===== src/rtl/exu_oitf.sv =====
`default_nettype none
// ============================================================================
// Module   : exu_oitf
// Purpose  : Outstanding Instruction Track FIFO. Tags long-pipe instructions,
//            flags RAW/WAW hazards for dispatch, retires entries in order.
//            Optional macro OITF_RET_BYPASS_EN: retiring entry is masked from
//            hazard matching and a full FIFO accepts an allocation on retire.
// Revision : 1.0 - initial release
// ============================================================================
module exu_oitf #(
    parameter int OITF_DEPTH = 2,
    parameter int ITAG_W     = 1,
    parameter int RFIDX_W    = 5
) (
    input  logic               clk,
    input  logic               rst_n,
    input  logic               disp_oitf_ena,
    output logic               disp_oitf_ready,
    output logic [ITAG_W-1:0]  disp_oitf_ptr,
    input  logic               disp_oitf_rs1en,
    input  logic               disp_oitf_rs2en,
    input  logic               disp_oitf_rdwen,
    input  logic [RFIDX_W-1:0] disp_oitf_rs1idx,
    input  logic [RFIDX_W-1:0] disp_oitf_rs2idx,
    input  logic [RFIDX_W-1:0] disp_oitf_rdidx,
    output logic               oitfrd_match_disprs1,
    output logic               oitfrd_match_disprs2,
    output logic               oitfrd_match_disprd,
    input  logic               oitf_ret_ena,
    output logic [ITAG_W-1:0]  oitf_ret_ptr,
    output logic [RFIDX_W-1:0] oitf_ret_rdidx,
    output logic               oitf_ret_rdwen,
    output logic               oitf_empty,
    output logic               oitf_full
);

    localparam logic [ITAG_W-1:0] c_ptr_last = ITAG_W'(OITF_DEPTH - 1);
    localparam logic [ITAG_W-1:0] c_ptr_one  = ITAG_W'(1);

    logic [ITAG_W-1:0]  r_alc_ptr;
    logic [ITAG_W-1:0]  r_ret_ptr;
    logic               r_alc_flg;
    logic               r_ret_flg;
    logic [OITF_DEPTH-1:0] r_vld;
    logic [OITF_DEPTH-1:0] r_rdwen;
    logic [RFIDX_W-1:0] r_rdidx [OITF_DEPTH];

    logic w_ptr_eq;
    logic w_empty;
    logic w_full;
    logic w_alc_fire;
    logic w_ret_fire;
    logic [OITF_DEPTH-1:0] w_hit_rs1;
    logic [OITF_DEPTH-1:0] w_hit_rs2;
    logic [OITF_DEPTH-1:0] w_hit_rd;

    assign w_ptr_eq = (r_alc_ptr == r_ret_ptr);
    assign w_empty  = w_ptr_eq & (r_alc_flg == r_ret_flg);
    assign w_full   = w_ptr_eq & (r_alc_flg != r_ret_flg);

`ifdef OITF_RET_BYPASS_EN
    assign disp_oitf_ready = ~w_full | oitf_ret_ena;
`else
    assign disp_oitf_ready = ~w_full;
`endif

    assign w_alc_fire = disp_oitf_ena & disp_oitf_ready;
    assign w_ret_fire = oitf_ret_ena & ~w_empty;

    always_ff @(posedge clk or negedge rst_n) begin
        if (!rst_n) begin
            r_alc_ptr <= '0;
            r_alc_flg <= 1'b0;
            r_ret_ptr <= '0;
            r_ret_flg <= 1'b0;
        end else begin
            if (w_alc_fire) begin
                r_alc_ptr <= (r_alc_ptr == c_ptr_last) ? '0 : r_alc_ptr + c_ptr_one;
                r_alc_flg <= r_alc_flg ^ (r_alc_ptr == c_ptr_last);
            end
            if (w_ret_fire) begin
                r_ret_ptr <= (r_ret_ptr == c_ptr_last) ? '0 : r_ret_ptr + c_ptr_one;
                r_ret_flg <= r_ret_flg ^ (r_ret_ptr == c_ptr_last);
            end
        end
    end

    // When full with bypass, both pointers name the same slot: allocation wins.
    always_ff @(posedge clk or negedge rst_n) begin
        if (!rst_n) begin
            r_vld   <= '0;
            r_rdwen <= '0;
            for (int i = 0; i < OITF_DEPTH; i++) begin
                r_rdidx[i] <= '0;
            end
        end else begin
            for (int i = 0; i < OITF_DEPTH; i++) begin
                if (w_ret_fire && (r_ret_ptr == ITAG_W'(i))) begin
                    r_vld[i] <= 1'b0;
                end
                if (w_alc_fire && (r_alc_ptr == ITAG_W'(i))) begin
                    r_vld[i]   <= 1'b1;
                    r_rdwen[i] <= disp_oitf_rdwen;
                    r_rdidx[i] <= disp_oitf_rdidx;
                end
            end
        end
    end

    generate
        for (genvar g = 0; g < OITF_DEPTH; g++) begin : g_ent
            logic w_act;
`ifdef OITF_RET_BYPASS_EN
            assign w_act = r_vld[g] & ~(w_ret_fire & (r_ret_ptr == ITAG_W'(g)));
`else
            assign w_act = r_vld[g];
`endif
            assign w_hit_rs1[g] = w_act & r_rdwen[g] & (r_rdidx[g] == disp_oitf_rs1idx);
            assign w_hit_rs2[g] = w_act & r_rdwen[g] & (r_rdidx[g] == disp_oitf_rs2idx);
            assign w_hit_rd[g]  = w_act & r_rdwen[g] & (r_rdidx[g] == disp_oitf_rdidx);
        end
    endgenerate

    assign oitfrd_match_disprs1 = disp_oitf_rs1en & (|disp_oitf_rs1idx) & (|w_hit_rs1);
    assign oitfrd_match_disprs2 = disp_oitf_rs2en & (|disp_oitf_rs2idx) & (|w_hit_rs2);
    assign oitfrd_match_disprd  = disp_oitf_rdwen & (|disp_oitf_rdidx)  & (|w_hit_rd);

    assign disp_oitf_ptr  = r_alc_ptr;
    assign oitf_ret_ptr   = r_ret_ptr;
    assign oitf_ret_rdidx = r_rdidx[r_ret_ptr];
    assign oitf_ret_rdwen = r_rdwen[r_ret_ptr];
    assign oitf_empty     = w_empty;
    assign oitf_full      = w_full;

endmodule
`default_nettype wire


===== config.mk =====
export PLATFORM = ihp-sg13g2
export DESIGN_NAME = exu_oitf
export DESIGN_NICKNAME = d
export VERILOG_FILES = /design/src/rtl/exu_oitf.sv
export SDC_FILE = /design/constraint.sdc
export NUM_CORES = 1
export LEC_CHECK = 0
export BUFFER_PORTS_ARGS = -buffer_cell sg13g2_buf_2
export CAP_MARGIN = 20
export CORE_ASPECT_RATIO = 0.8
export CORE_MARGIN = 25
export CORE_UTILIZATION = 30
export DETAILED_ROUTE_END_ITERATION = 10
export PLACE_DENSITY_LB_ADDON = 0.05
export SYNTH_ARGS = -nofsm -noshare
export SYNTH_HDL_FRONTEND = slang
export SYNTH_SLANG_ARGS = --single-unit

===== constraint.sdc =====
create_clock -name clk -period 3.3 [get_ports clk]
set_clock_uncertainty 0.05 [all_clocks]
set_input_delay 0.165 -clock clk [delete_from_list [all_inputs] [get_ports clk]]
set_output_delay 0.165 -clock clk [all_outputs]
set_load 0.05 [all_outputs]

# After elaboration in Yosys (flattened, before gate mapping)
# Cells that the tools add are included.
[totals]
wordCells = 71
regBits = 18
inputBits = 22
[op_classes]
n_mux = 11
add_sub_neg = 2
bitwise_logic = 25
n_reduce_logical = 12
eq_ne = 9
magnitude_cmp = 2
[ops]
columns = ["op", "n"]
rows = [
  ["equality test 5 bit", 6],
  ["AND 1 bit", 18],
  ["2-to-1 mux 5 bit", 3],
  ["OR reduction 5 bit", 3],
  ["2-to-1 mux 1 bit", 8],
  ["OR reduction 2 bit", 3],
  ["logical AND 1 bit", 4],
  ["inverter 1 bit", 4],
  ["nonzero test 2 bit", 2],
  ["adder 1 bit (second input constant)", 2],
  ["equality test 1 bit", 2],
  [">= comparator 2 bit (second input constant)", 1],
  ["< comparator 1 x 2 -> 1 bit (second input constant)", 1],
  ["inverter 1 -> 2 bit", 1],
  ["bitwise XOR 1 bit", 2],
  ["!= test 1 bit", 1],
]

# Depth between registers and ports, before layout
# Gate-level depths: netlist of run 1.
[depth]
word_depth = 7
depth_mapped = 6

# Worst setup path after synthesis of run 1
# Ideal clock, no wire load.
[synth_path]
kind = "reg-to-reg"
startpoint = "register r_ret_ptr, in the netlist oitf_ret_ptr"
endpoint = "register r_rdidx[0] (netlist name)"
setup_time_ps = 122
t_required_ps = 3128
stages_incl_launch_ff = 7
arrival_time_ps = 1218
setup_slack_ps = 1910
period_less_slack_ps = 1390
path_cell_list = "dfrbpq_1 -> buf_16 -> xor2_1 -> nand2b_2 -> nand3_1 -> buf_4 -> mux2_1"
[synth_via]
elab_chain_cells = 5
[synth_rtl]
columns = ["element", "line_no", "text"]
rows = [
  ["start: declaration", "41", "logic [ITAG_W-1:0] r_ret_ptr;"],
  ["start signal: assignment", "82", "r_ret_ptr <= (r_ret_ptr == c_ptr_last) ? '0 : r_ret_ptr + c_ptr_one;"],
  ["equality test 1 bit", "57", "assign w_ptr_eq = (r_alc_ptr == r_ret_ptr);"],
  ["AND 1 bit", "59", "assign w_full = w_ptr_eq & (r_alc_flg != r_ret_flg);"],
  ["inverter 1 bit", "64", "assign disp_oitf_ready = ~w_full;"],
  ["via disp_oitf_ready", "18", "output logic disp_oitf_ready,"],
  ["AND 1 bit", "67", "assign w_alc_fire = disp_oitf_ena & disp_oitf_ready;"],
  ["logical AND 1 bit", "101", "if (w_alc_fire && (r_alc_ptr == ITAG_W'(i))) begin"],
  ["end signal: indexed assignment", "104", "r_rdidx[i] <= disp_oitf_rdidx;"],
  ["end: declaration", "46", "logic [RFIDX_W-1:0] r_rdidx [OITF_DEPTH];"],
]
# The timed path passes the listed nets, and every way through them passes these cells.
# A chain may end at the register's enable or synchronous reset.

# Worst setup path in the final report of run 1
[layout_path]
startpoint = "register r_rdidx[3] (netlist name)"
endpoint = "output oitfrd_match_disprs1"
[layout_via]
elab_chain_cells = 4
[layout_rtl]
columns = ["element", "line_no", "text"]
rows = [
  ["equality test 5 bit", "118", "assign w_hit_rs1[g] = w_act & r_rdwen[g] & (r_rdidx[g] == disp_oitf_rs1idx);"],
  ["AND 1 bit", "118", ""],
  ["OR reduction 2 bit", "124", "assign oitfrd_match_disprs1 = disp_oitf_rs1en & (|disp_oitf_rs1idx) & (|w_hit_rs1);"],
  ["AND 1 bit", "124", ""],
  ["end: declaration", "26", "output logic oitfrd_match_disprs1,"],
]
# No other way between the ends.

==> flow_metrics.py, run 1 <==
metrics = {
    "yosys": {
        "yosysSeqAreaShare_pct": 40.9,
        "yosys_warnings": 1,
        "synth_cell_type_count": 18,
        "synth_nets": 131,
        "syn_inst": 109,
        "synth_area_leaders": "dfrbpq_1, xor2_1, mux2_1, xnor2_1, mux2_2",
        "ys_ff_latch": 18,
        "synth_area_um2": 2160,
        "synth_area_leader_cell": "dfrbpq_1",
        "yosysTopAreaCellShare_pct": 40.9,
        "syn_area_per_cell_um2": 19.8,
    },
    "placement": {
        "io_buffers": 35,
        "routabilityCongestion": 0.461,
        "dp_cells": 145,
        "dp_slack_ns": 1.90,
        "post-dp-hpwl_mm": 4.19,
    },
    "sta": {
        "rsz0062_at_grt": "no",
        "min_period_ns": 1.48,
        "hold_viol": 0,
        "timing.final.max_slew_violations": 0,
        "worst_slew_pin_slew_ns": 0.450,
        "fmax_mhz": 675,
        "setup_viol": 0,
        "drv_fanout": 0,
        "worst_slew_margin_rel_pct": 82.1,
        "fin_ws_ns": 1.82,
        "tns_ns": 0,
        "final.period_utilization_pct": 44.9,
    },
    "routing": {
        "post_drt_wl_per_cell_um": 34.0,
        "drtIter0Drc": 41,
        "via_per_inst": 5.87,
        "drt_wl_total_mm": 5.17,
        "wl_metal3_mm": 2.45,
        "post-route-drc-count": 0,
        "ant_nets": 0,
        "drt_pass1_iterations": 3,
        "dr_wl_metal4_um": 7,
        "num_vias": 892,
        "drt-metal2-wl_mm": 2.71,
    },
    "floorplan": {
        "dieHeight_um": 126,
        "start_util_pct": 31.9,
        "dieWidth_um": 145,
        "core_area_um2": 6760,
        "dieArea_um2": 18200,
        "rows": 19,
        "io_pins": 36,
        "taps": 0,
    },
    "grt": {
        "grt_pass1_vias": 1028,
        "grt_pass1_wl_mm": 7.62,
        "grt_usage_pct": 3.92,
        "antenna_found_initial": 0,
        "gr-total-overflow": 0,
        "grt_max_degree": 9,
    },
    "critical_path": {
        "slowest_delay_ns": 0.28,
        "crit_path_end_kind": "output port",
        "arrival_ns": 1.27,
        "startpoint_type": "flip-flop",
        "crit_type": "flip-flop to output port",
        "critical_path.cell_chain": "xor2_1 > nor4_1 > nand4_1 > a21oi_1 > buf_2",
        "crit_family": "simple AND/OR/NAND/NOR gates",
        "cp.depth": 5,
        "cp_slowest_cell": "nor4_1",
        "cp_max_fo": 5,
        "r2r_cells": 4,
        "required_ns": 3.08,
        "crit_buf_inv": 1,
    },
    "power_and_ir_drop": {
        "p_clk_share_pct": 8.4,
        "switchingPower_mw": 0.527,
        "p_leak_nw": 275,
        "vdd_drop_max_mv": 5.37,
        "finalPower_mw": 1.33,
        "pwr-share-seq_pct": 43.3,
        "p_int_mw": 0.801,
        "switching_share_pct": 39.7,
        "powerDensity_nw_per_um2": 528,
        "p_comb_share_pct": 48.3,
    },
    "clock_tree": {
        "cts_sinks": 18,
        "clkSlewWorstSetupHoldPaths_ns": 0.04,
        "cts_hold_buf": 0,
        "htree_levels": 2,
        "post-cts-setup-buffers": 0,
        "numCtsBuffers": 5,
        "clockBufferDepth": 2,
        "clk_latency_ns": 0.19,
        "cts_tree": "built",
        "cts_root_buf": "buf_4",
        "post_cts_resized": 0,
    },
    "run_status": {
        "outcome": "complete, no violations",
    },
    "layout": {
        "nFillCells": 445,
        "finalNetCount": 174,
        "syn_to_final_growth_pct": 16.8,
        "final_layout_size_suffix_gt1_share_pct": 31.6,
        "diodes": 0,
        "fin_cells": 152,
        "final_core_util_pct": 37.3,
    },
    "worst_hold_path": {
        "hold_class": "input pin to async pin",
    },
    "job": {
        "drv.max_cap_violation_count": 0,
    },
}
## cell type report
type | instances | area [um^2] | share of cell area, %
clock buffer | 5 | 72.6 | 2.88
clock inverter | 2 | 10.9 | 0.432
inverter | 3 | 16.3 | 0.648
multi-input combinational | 86 | 1200 | 47.6
sequential | 18 | 882 | 35.0
timing repair buffer | 38 | 339 | 13.5
## layer usage
layer / track usage, % / share of wire [%]
Metal2: 9.15 / 52
Metal3: 6.79 / 47
Metal4: 0 / 0.14
Metal5: 0 / 0
## sequential cells by signal (all words and copies together), names as in the netlist
signal,count
disp_oitf_ptr,1
oitf_ret_ptr,1
r_vld,2
r_rdidx,10
r_ret_flg,1
r_alc_flg,1
r_rdwen,2
## power groups by stage
stage               sequential [mW]  clock, mW  combinational, mW
finish                        0.575      0.111              0.643
global route                  0.592      0.124              0.689
CTS                           0.577      0.113              0.650
detailed placement            0.581          0              0.646
global placement              0.584          0              0.644
floorplan                     0.557          0              0.506
## logic make-up (layout without fill, tap and decap cells)
group / after synthesis / after routing / synth area share, %
AO/OA/AOI/OAI: 10 / 10 / 4.21
flip-flops: 18 / 18 / 40.9
AND/OR/NAND/NOR: 21 / 21 / 10.8
buffers and inverters: 5 / 48 / 3.54
XOR/XNOR: 37 / 37 / 24.9
multiplexers: 18 / 18 / 15.7
## through the flow
step	cell area (um^2)	hold slack (ns)
4_1_cts	2520	0.118
6_report	2520	0.125
5_1_grt	2520	0.113
3_5_place_dp	2430	0.251
3_3_place_gp	2430	0.247
2_1_floorplan	2160	0.212
## worst reg2reg max path, stage delays in order (launching register included)
cell	delay, ns
dfrbpq_1	0.26
xor2_1	0.23
nand2b_2	0.15
nand3_1	0.38
mux2_1	0.22
## path summary, 6_finish.rpt
path / start / to / slack [ns]
setup / recovery: r_rdidx[3] / oitfrd_match_disprs1 / 1.82
hold / removal: rst_n / r_alc_flg / 0.12
setup reg to reg: oitf_ret_ptr / r_rdidx[1] / 1.88
hold reg to reg: r_alc_flg / r_alc_flg / 0.26
max in group asynchronous: rst_n / r_rdidx[7] / 2.53
min in group clk: disp_oitf_rdwen / r_rdwen[1] / 0.14
## layout by cell type, fill, tap and decap left out, drive strengths merged
| cell | n |
|---|---|
| nor2 | 3 |
| or4 | 3 |
| xnor2 | 10 |
| a21oi | 3 |
| nand2b | 2 |
| xor2 | 27 |
| mux2 | 18 |
| nand3 | 1 |
| o21ai | 7 |
| dfrbpq | 18 |
| nor4 | 6 |
| buf | 43 |
| inv | 5 |
| nand4 | 6 |
## Yosys cell counts, drive strengths merged
| cell | n |
|---|---|
| xor2 | 27 |
| nor4 | 6 |
| or4 | 3 |
| buf | 2 |
| o21ai | 7 |
| inv | 3 |
| xnor2 | 10 |
| dfrbpq | 18 |
| nand4 | 6 |
| a21oi | 3 |
| mux2 | 18 |
| nand3 | 1 |
| nor2 | 3 |
| nand2b | 2 |
No activity file was read; power rests on OpenSTA's default activity.
==> inputs of run 2 (changes only) <==
==> constraint.sdc (replaced) <==
create_clock -name clk -period 1.5 [get_ports clk]
set_clock_uncertainty 0.05 [all_clocks]
set_input_delay 0.075 -clock clk [delete_from_list [all_inputs] [get_ports clk]]
set_output_delay 0.075 -clock clk [all_outputs]
set_load 0.05 [all_outputs]
==> run 2 against run 1 <==
Net effect: final cell count is 0.66% higher; critical path depth stayed put; clock power is 110% higher; sequential cell count stayed put; routed wire length shrank 4.1%; sequential share of layout area shrank 0.25 points; cell area rose by 0.72%; clock-buffer cell count did not move; via count decreased by 2.1%.
==> flow_metrics.py, run 2 (synthesis results as in run 1) <==
metrics = {
    "floorplan": {
        "io_pins": 36,
        "dieArea_um2": 18200,
        "core_area_um2": 6760,
        "start_util_pct": 31.9,
        "dieWidth_um": 145,
        "rows": 19,
        "dieHeight_um": 126,
        "taps": 0,
    },
    "critical_path": {
        "slowest_delay_ns": 0.26,
        "startpoint": "r_rdidx[7]",
        "arrival_ns": 1.24,
        "crit_type": "flip-flop to output port",
        "r2r_cells": 5,
        "critical_path.cell_chain": "xor2_1 > nor4_1 > nand4_1 > a21oi_1 > buf_2",
        "cp_max_fo": 5,
        "cp_slowest_cell": "dfrbpq_1",
        "r2r_slack_ns": 0.26,
        "required_ns": 1.37,
        "crit_path_end_kind": "output port",
        "worstReg2RegEnd": "r_rdidx[4]",
        "timing.rr.start": "oitf_ret_ptr",
        "startpoint_type": "flip-flop",
    },
    "clock_tree": {
        "numCtsBuffers": 5,
        "cts_tree": "built",
        "clkSlewWorstSetupHoldPaths_ns": 0.04,
        "cts_sinks": 18,
        "cts_hold_buf": 0,
        "clockBufferDepth": 2,
        "clk_latency_ns": 0.19,
        "post-cts-setup-buffers": 0,
        "cts_root_buf": "buf_4",
        "htree_levels": 2,
    },
    "run_status": {
        "outcome": "complete, no violations",
    },
    "layout": {
        "diodes": 0,
        "largest_reg_flops": 10,
        "final_cell_mix": "buf_2, xor2_1, dfrbpq_1",
        "final_common_cell": "buf_2",
        "top_regs": "r_rdidx (10), r_rdwen (2), r_vld (2)",
        "finalNetCount": 175,
        "finalInstanceArea_um2": 2540,
        "regMostFlops": "r_rdidx",
        "syn_to_final_growth_pct": 17.7,
        "final_layout_size_suffix_gt1_share_pct": 32.0,
    },
    "power_and_ir_drop": {
        "powerDensity_nw_per_um2": 1140,
        "p_leak_nw": 276,
        "vdd_drop_max_mv": 6.95,
        "finalPower_mw": 2.90,
    },
    "routing": {
        "post_drt_wl_per_cell_um": 32.4,
        "drt_wl_total_mm": 4.96,
        "via_per_inst": 5.71,
        "num_vias": 873,
        "post-route-drc-count": 0,
        "drt_pass1_iterations": 2,
        "drtIter0Drc": 23,
        "ant_nets": 0,
    },
    "sta": {
        "final.period_utilization_pct": 90.8,
        "hold_viol": 0,
        "worst_slew_pin_slew_ns": 0.238,
        "drv_fanout": 0,
        "tns_ns": 0,
        "worst_slew_margin_rel_pct": 90.5,
        "rsz0062_at_grt": "no",
        "fmax_mhz": 734,
        "fin_ws_ns": 0.138,
        "timing.final.max_slew_violations": 0,
        "setup_viol": 0,
        "min_period_ns": 1.36,
    },
    "worst_hold_path": {
        "hold_class": "input pin to async pin",
    },
    "grt": {
        "gr-total-overflow": 0,
        "grt_usage_pct": 3.76,
        "grt_pass1_vias": 1026,
        "antenna_found_initial": 0,
        "grt_pass1_wl_mm": 7.23,
        "grt_max_degree": 9,
    },
    "job": {
        "drv.max_cap_violation_count": 0,
    },
    "placement": {
        "dp_slack_ns": 0.276,
        "io_buffers": 35,
        "postPlaceCellArea_um2": 2440,
        "post-dp-hpwl_mm": 4.12,
        "routabilityCongestion": 0.462,
    },
}
## run 2: cell types whose count changed in the layout (fill, tap and decap cells not counted), sizes merged
cell	before	now
buf	43	44
## run 2: how the worst max path moves through the flow
stage                            to  depth (start not counted)
2_1_floorplan            r_rdidx[0]                          6
3_3_place_gp             r_rdidx[8]                          4
3_5_place_dp             r_rdidx[4]                          5
4_1_cts        oitfrd_match_disprs1                          5
5_1_grt        oitfrd_match_disprs1                          5
6_report       oitfrd_match_disprs1                          5
## run 2: what timing repair did
action,CTS,global route
gates resized for setup,0,1
endpoints found under the hold margin,0,0
setup endpoints to repair,0,1
## run 2: where the power goes
part / switching, mW / total (mW) / internal (mW)
registers: 0.264 / 1.26 / 1.00
logic: 0.760 / 1.40 / 0.641
clock network: 0.107 / 0.233 / 0.126
## run 2: final cells by class
type                       instances  area, um^2
multi-input combinational         86        1210
clock buffer                       5        72.6
fill                             441        4220
sequential                        18         882
clock inverter                     2        10.9
timing repair buffer              39         347
inverter                           3        16.3
## run 2: through the flow
stage               hold WS (ns)  instances  util (%)
floorplan                  0.122        109         -
global placement           0.246        146      36.1
detailed placement         0.245        146      36.1
CTS                       0.0427        153      37.4
global route              0.0368        153      37.5
finish                    0.0511        153      37.5
## run 2: critical path: cells and delay by family, from the launching register on
family | cells | cell delay, ns
XOR/XNOR | 1 | 0.13
flip-flops | 1 | 0.26
buffers and inverters | 1 | 0.16
AO/OA/AOI/OAI | 1 | 0.10
AND/OR/NAND/NOR | 2 | 0.41
## run 2: layer usage
metal | vias to the layer above | global-route usage, % | wire, um
Metal5 | - | 0 | 0
Metal4 | 0 | 0 | 0
Metal3 | 0 | 6.68 | 2390
Metal2 | 385 | 8.57 | 2570
Metal1 | 488 | - | -
==> inputs of run 3 (changes only) <==
--- a/config.mk
+++ b/config.mk
@@ -8,10 +8,11 @@
 export BUFFER_PORTS_ARGS = -buffer_cell sg13g2_buf_2
 export CAP_MARGIN = 20
 export CORE_ASPECT_RATIO = 0.8
-export CORE_MARGIN = 25
+export CORE_MARGIN = 20
 export CORE_UTILIZATION = 30
 export DETAILED_ROUTE_END_ITERATION = 10
 export PLACE_DENSITY_LB_ADDON = 0.05
+export SETUP_SLACK_MARGIN = 0.3
 export SYNTH_ARGS = -nofsm -noshare
 export SYNTH_HDL_FRONTEND = slang
 export SYNTH_SLANG_ARGS = --single-unit
==> constraint.sdc (replaced) <==
create_clock -name clk -period 1.1 [get_ports clk]
set_clock_uncertainty 0.05 [all_clocks]
set_input_delay 0.055 -clock clk [delete_from_list [all_inputs] [get_ports clk]]
set_output_delay 0.055 -clock clk [all_outputs]
set_load 0.05 [all_outputs]
==> run 3 against run 2 <==
Net effect: the run now ends with negative setup slack unresolved; sequential cell count unchanged; sequential share of layout area shrank 6.0 points; clock-buffer cell count up 1; combinational power rose by 130%; first-iteration DRC count rose to 2.7 times the previous value; critical path depth unchanged; cell area is 24% higher; sequential power rose by 36%; global-route usage is 0.89 points higher; critical path type unchanged; critical endpoint unchanged; largest cell class unchanged; highest routed layer is now Metal4.
==> flow_metrics.py, run 3 (synthesis results as in run 1) <==
metrics = {
    "layout": {
        "final_common_cell": "xor2_1",
        "ff_latch_area_um2": 907,
        "top_regs": "r_rdidx (10), r_rdwen (2), r_vld (2)",
        "largest_reg_flops": 10,
        "syn_to_final_growth_pct": 46.2,
        "final_core_util_pct": 46.4,
        "diodes": 0,
        "multi_input_area_um2": 1260,
        "regMostFlops": "r_rdidx",
        "nFillCells": 400,
        "final_layout_size_suffix_gt1_share_pct": 45.2,
        "final_cell_mix": "xor2_1, buf_2, buf_1",
        "finalNetCount": 198,
        "finalInstanceArea_um2": 3150,
        "fin_cells": 177,
    },
    "floorplan": {
        "dieHeight_um": 116,
        "dieWidth_um": 135,
        "taps": 0,
        "io_pins": 36,
        "start_util_pct": 31.7,
        "rows": 19,
        "core_area_um2": 6790,
        "dieArea_um2": 15600,
    },
    "critical_path": {
        "critical_path.cell_chain": "xor2_1 > nor4_2 > nand4_1 > a21oi_2 > buf_8",
        "startpoint_type": "flip-flop",
        "cp_max_fo": 5,
        "crit_buf_inv": 1,
        "r2r_cells": 5,
        "r2r_slack_ns": 0.03,
        "cp_slowest_cell": "dfrbpq_2",
        "arrival_ns": 1.07,
        "crit_type": "flip-flop to output port",
        "worstReg2RegEnd": "r_rdidx[4]",
        "crit_path_end_kind": "output port",
        "slowest_delay_ns": 0.22,
        "crit_family": "simple AND/OR/NAND/NOR gates",
        "timing.rr.start": "oitf_ret_ptr",
        "required_ns": 1.00,
    },
    "sta": {
        "drv_fanout": 0,
        "timing.final.max_slew_violations": 0,
        "rsz0062_at_grt": "yes",
        "hold_viol": 0,
        "worst_slew_pin_slew_ns": 0.257,
        "min_period_ns": 1.17,
        "setup_viol": 3,
        "hold_ws_ns": 0.0225,
        "worst_slew_margin_rel_pct": 89.7,
        "final.period_utilization_pct": 107,
        "fin_ws_ns": -0.0720,
        "fmax_mhz": 853,
    },
    "clock_tree": {
        "clk_latency_ns": 0.19,
        "clockBufferDepth": 2,
        "cts_root_buf": "buf_4",
        "cts_tree": "built",
        "cts_sinks": 18,
        "cts_hold_buf": 0,
        "htree_levels": 2,
        "clkSlewWorstSetupHoldPaths_ns": 0.04,
        "numCtsBuffers": 5,
    },
    "placement": {
        "io_buffers": 35,
        "post-dp-hpwl_mm": 4.03,
        "routabilityCongestion": 0.483,
        "dp_cells": 151,
        "postPlaceCellArea_um2": 2530,
    },
    "grt": {
        "grt_usage_pct": 4.65,
        "grt_pass1_wl_mm": 7.89,
        "grt_pass1_vias": 1121,
        "antenna_found_initial": 0,
        "grt_max_degree": 9,
        "gr-total-overflow": 0,
    },
    "run_status": {
        "violations": "negative setup slack",
        "outcome": "finished with violations",
    },
    "routing": {
        "drt_wl_total_mm": 5.51,
        "drtIter0Drc": 62,
        "num_vias": 1058,
        "post-route-drc-count": 0,
        "post_drt_wl_per_cell_um": 31.2,
        "ant_nets": 0,
        "via_per_inst": 5.98,
        "drt_pass1_iterations": 3,
    },
    "power_and_ir_drop": {
        "powerDensity_nw_per_um2": 1660,
        "finalPower_mw": 5.22,
        "p_leak_nw": 255,
        "vdd_drop_max_mv": 9.87,
    },
    "job": {
        "drv.max_cap_violation_count": 0,
    },
    "worst_hold_path": {
        "hold_class": "input pin to async pin",
    },
}
run 3: cell count changes in the layout (fill, tap and decap cells not counted), moves of 3 or more:
cell	before	now
buf_1	4	20
buf_8	0	15
dfrbpq_1	18	4
dfrbpq_2	0	14
buf_2	35	24
a21oi_1	3	0
a21oi_2	0	3
buf_16	0	3
nor4_1	5	2
nor4_2	1	4
run 3: layout make-up:
class	count	share of cell area [%]
Inverter	3	0.921
Sequential cell	18	28.8
Clock buffer	6	2.53
Clock inverter	2	0.345
Timing Repair Buffer	62	27.3
Multi-Input combinational cell	86	40.1
run 3: how the worst max path moves through the flow:
stage | endpoint | startpoint | cells after the start
after floorplan | r_rdwen[1] | oitf_ret_ptr | 6
after global placement | r_rdidx[9] | r_alc_flg | 4
after detailed placement | r_rdwen[0] | oitf_ret_ptr | 4
after CTS | oitfrd_match_disprs1 | r_rdidx[8] | 5
after global routing | oitfrd_match_disprs1 | r_rdidx[3] | 5
final | oitfrd_match_disprs1 | r_rdidx[3] | 5
run 3: where the power goes:
group	total [mW]	internal, mW	switching [mW]
sequential	1.71	1.41	0.294
combinational	3.18	1.78	1.40
clock	0.338	0.183	0.156
run 3: routing by layer:
metal / vias up / track usage, % / routed length [um]
Metal5: - / 0 / 0
Metal4: 0 / 0 / 29
Metal3: 8 / 7.69 / 2520
Metal2: 513 / 11.3 / 2960
Metal1: 537 / - / -
run 3: per-stage QoR:
step | setup slack, ns | TNS, ns
4_1_cts | -0.0885 | -0.201
6_report | -0.0720 | -0.187
5_1_grt | -0.157 | -0.512
2_1_floorplan | -0.165 | -1.53
3_5_place_dp | 0.0733 | 0
3_3_place_gp | 0.0539 | 0
run 3: repair_timing:
action,CTS,global route
setup endpoints to repair,30,32
setup buffers,11,7
resized for setup,40,11
pin swaps,15,13
hold endpoints to repair,0,0
run 3: worst reg2reg max path: cells and delay by family, from the launching register on:
family,cells,stage delay (ns)
AND/OR/NAND/NOR,2,0.27
multiplexers,1,0.13
buffers and inverters,1,0.13
flip-flops,1,0.20
XOR/XNOR,1,0.17
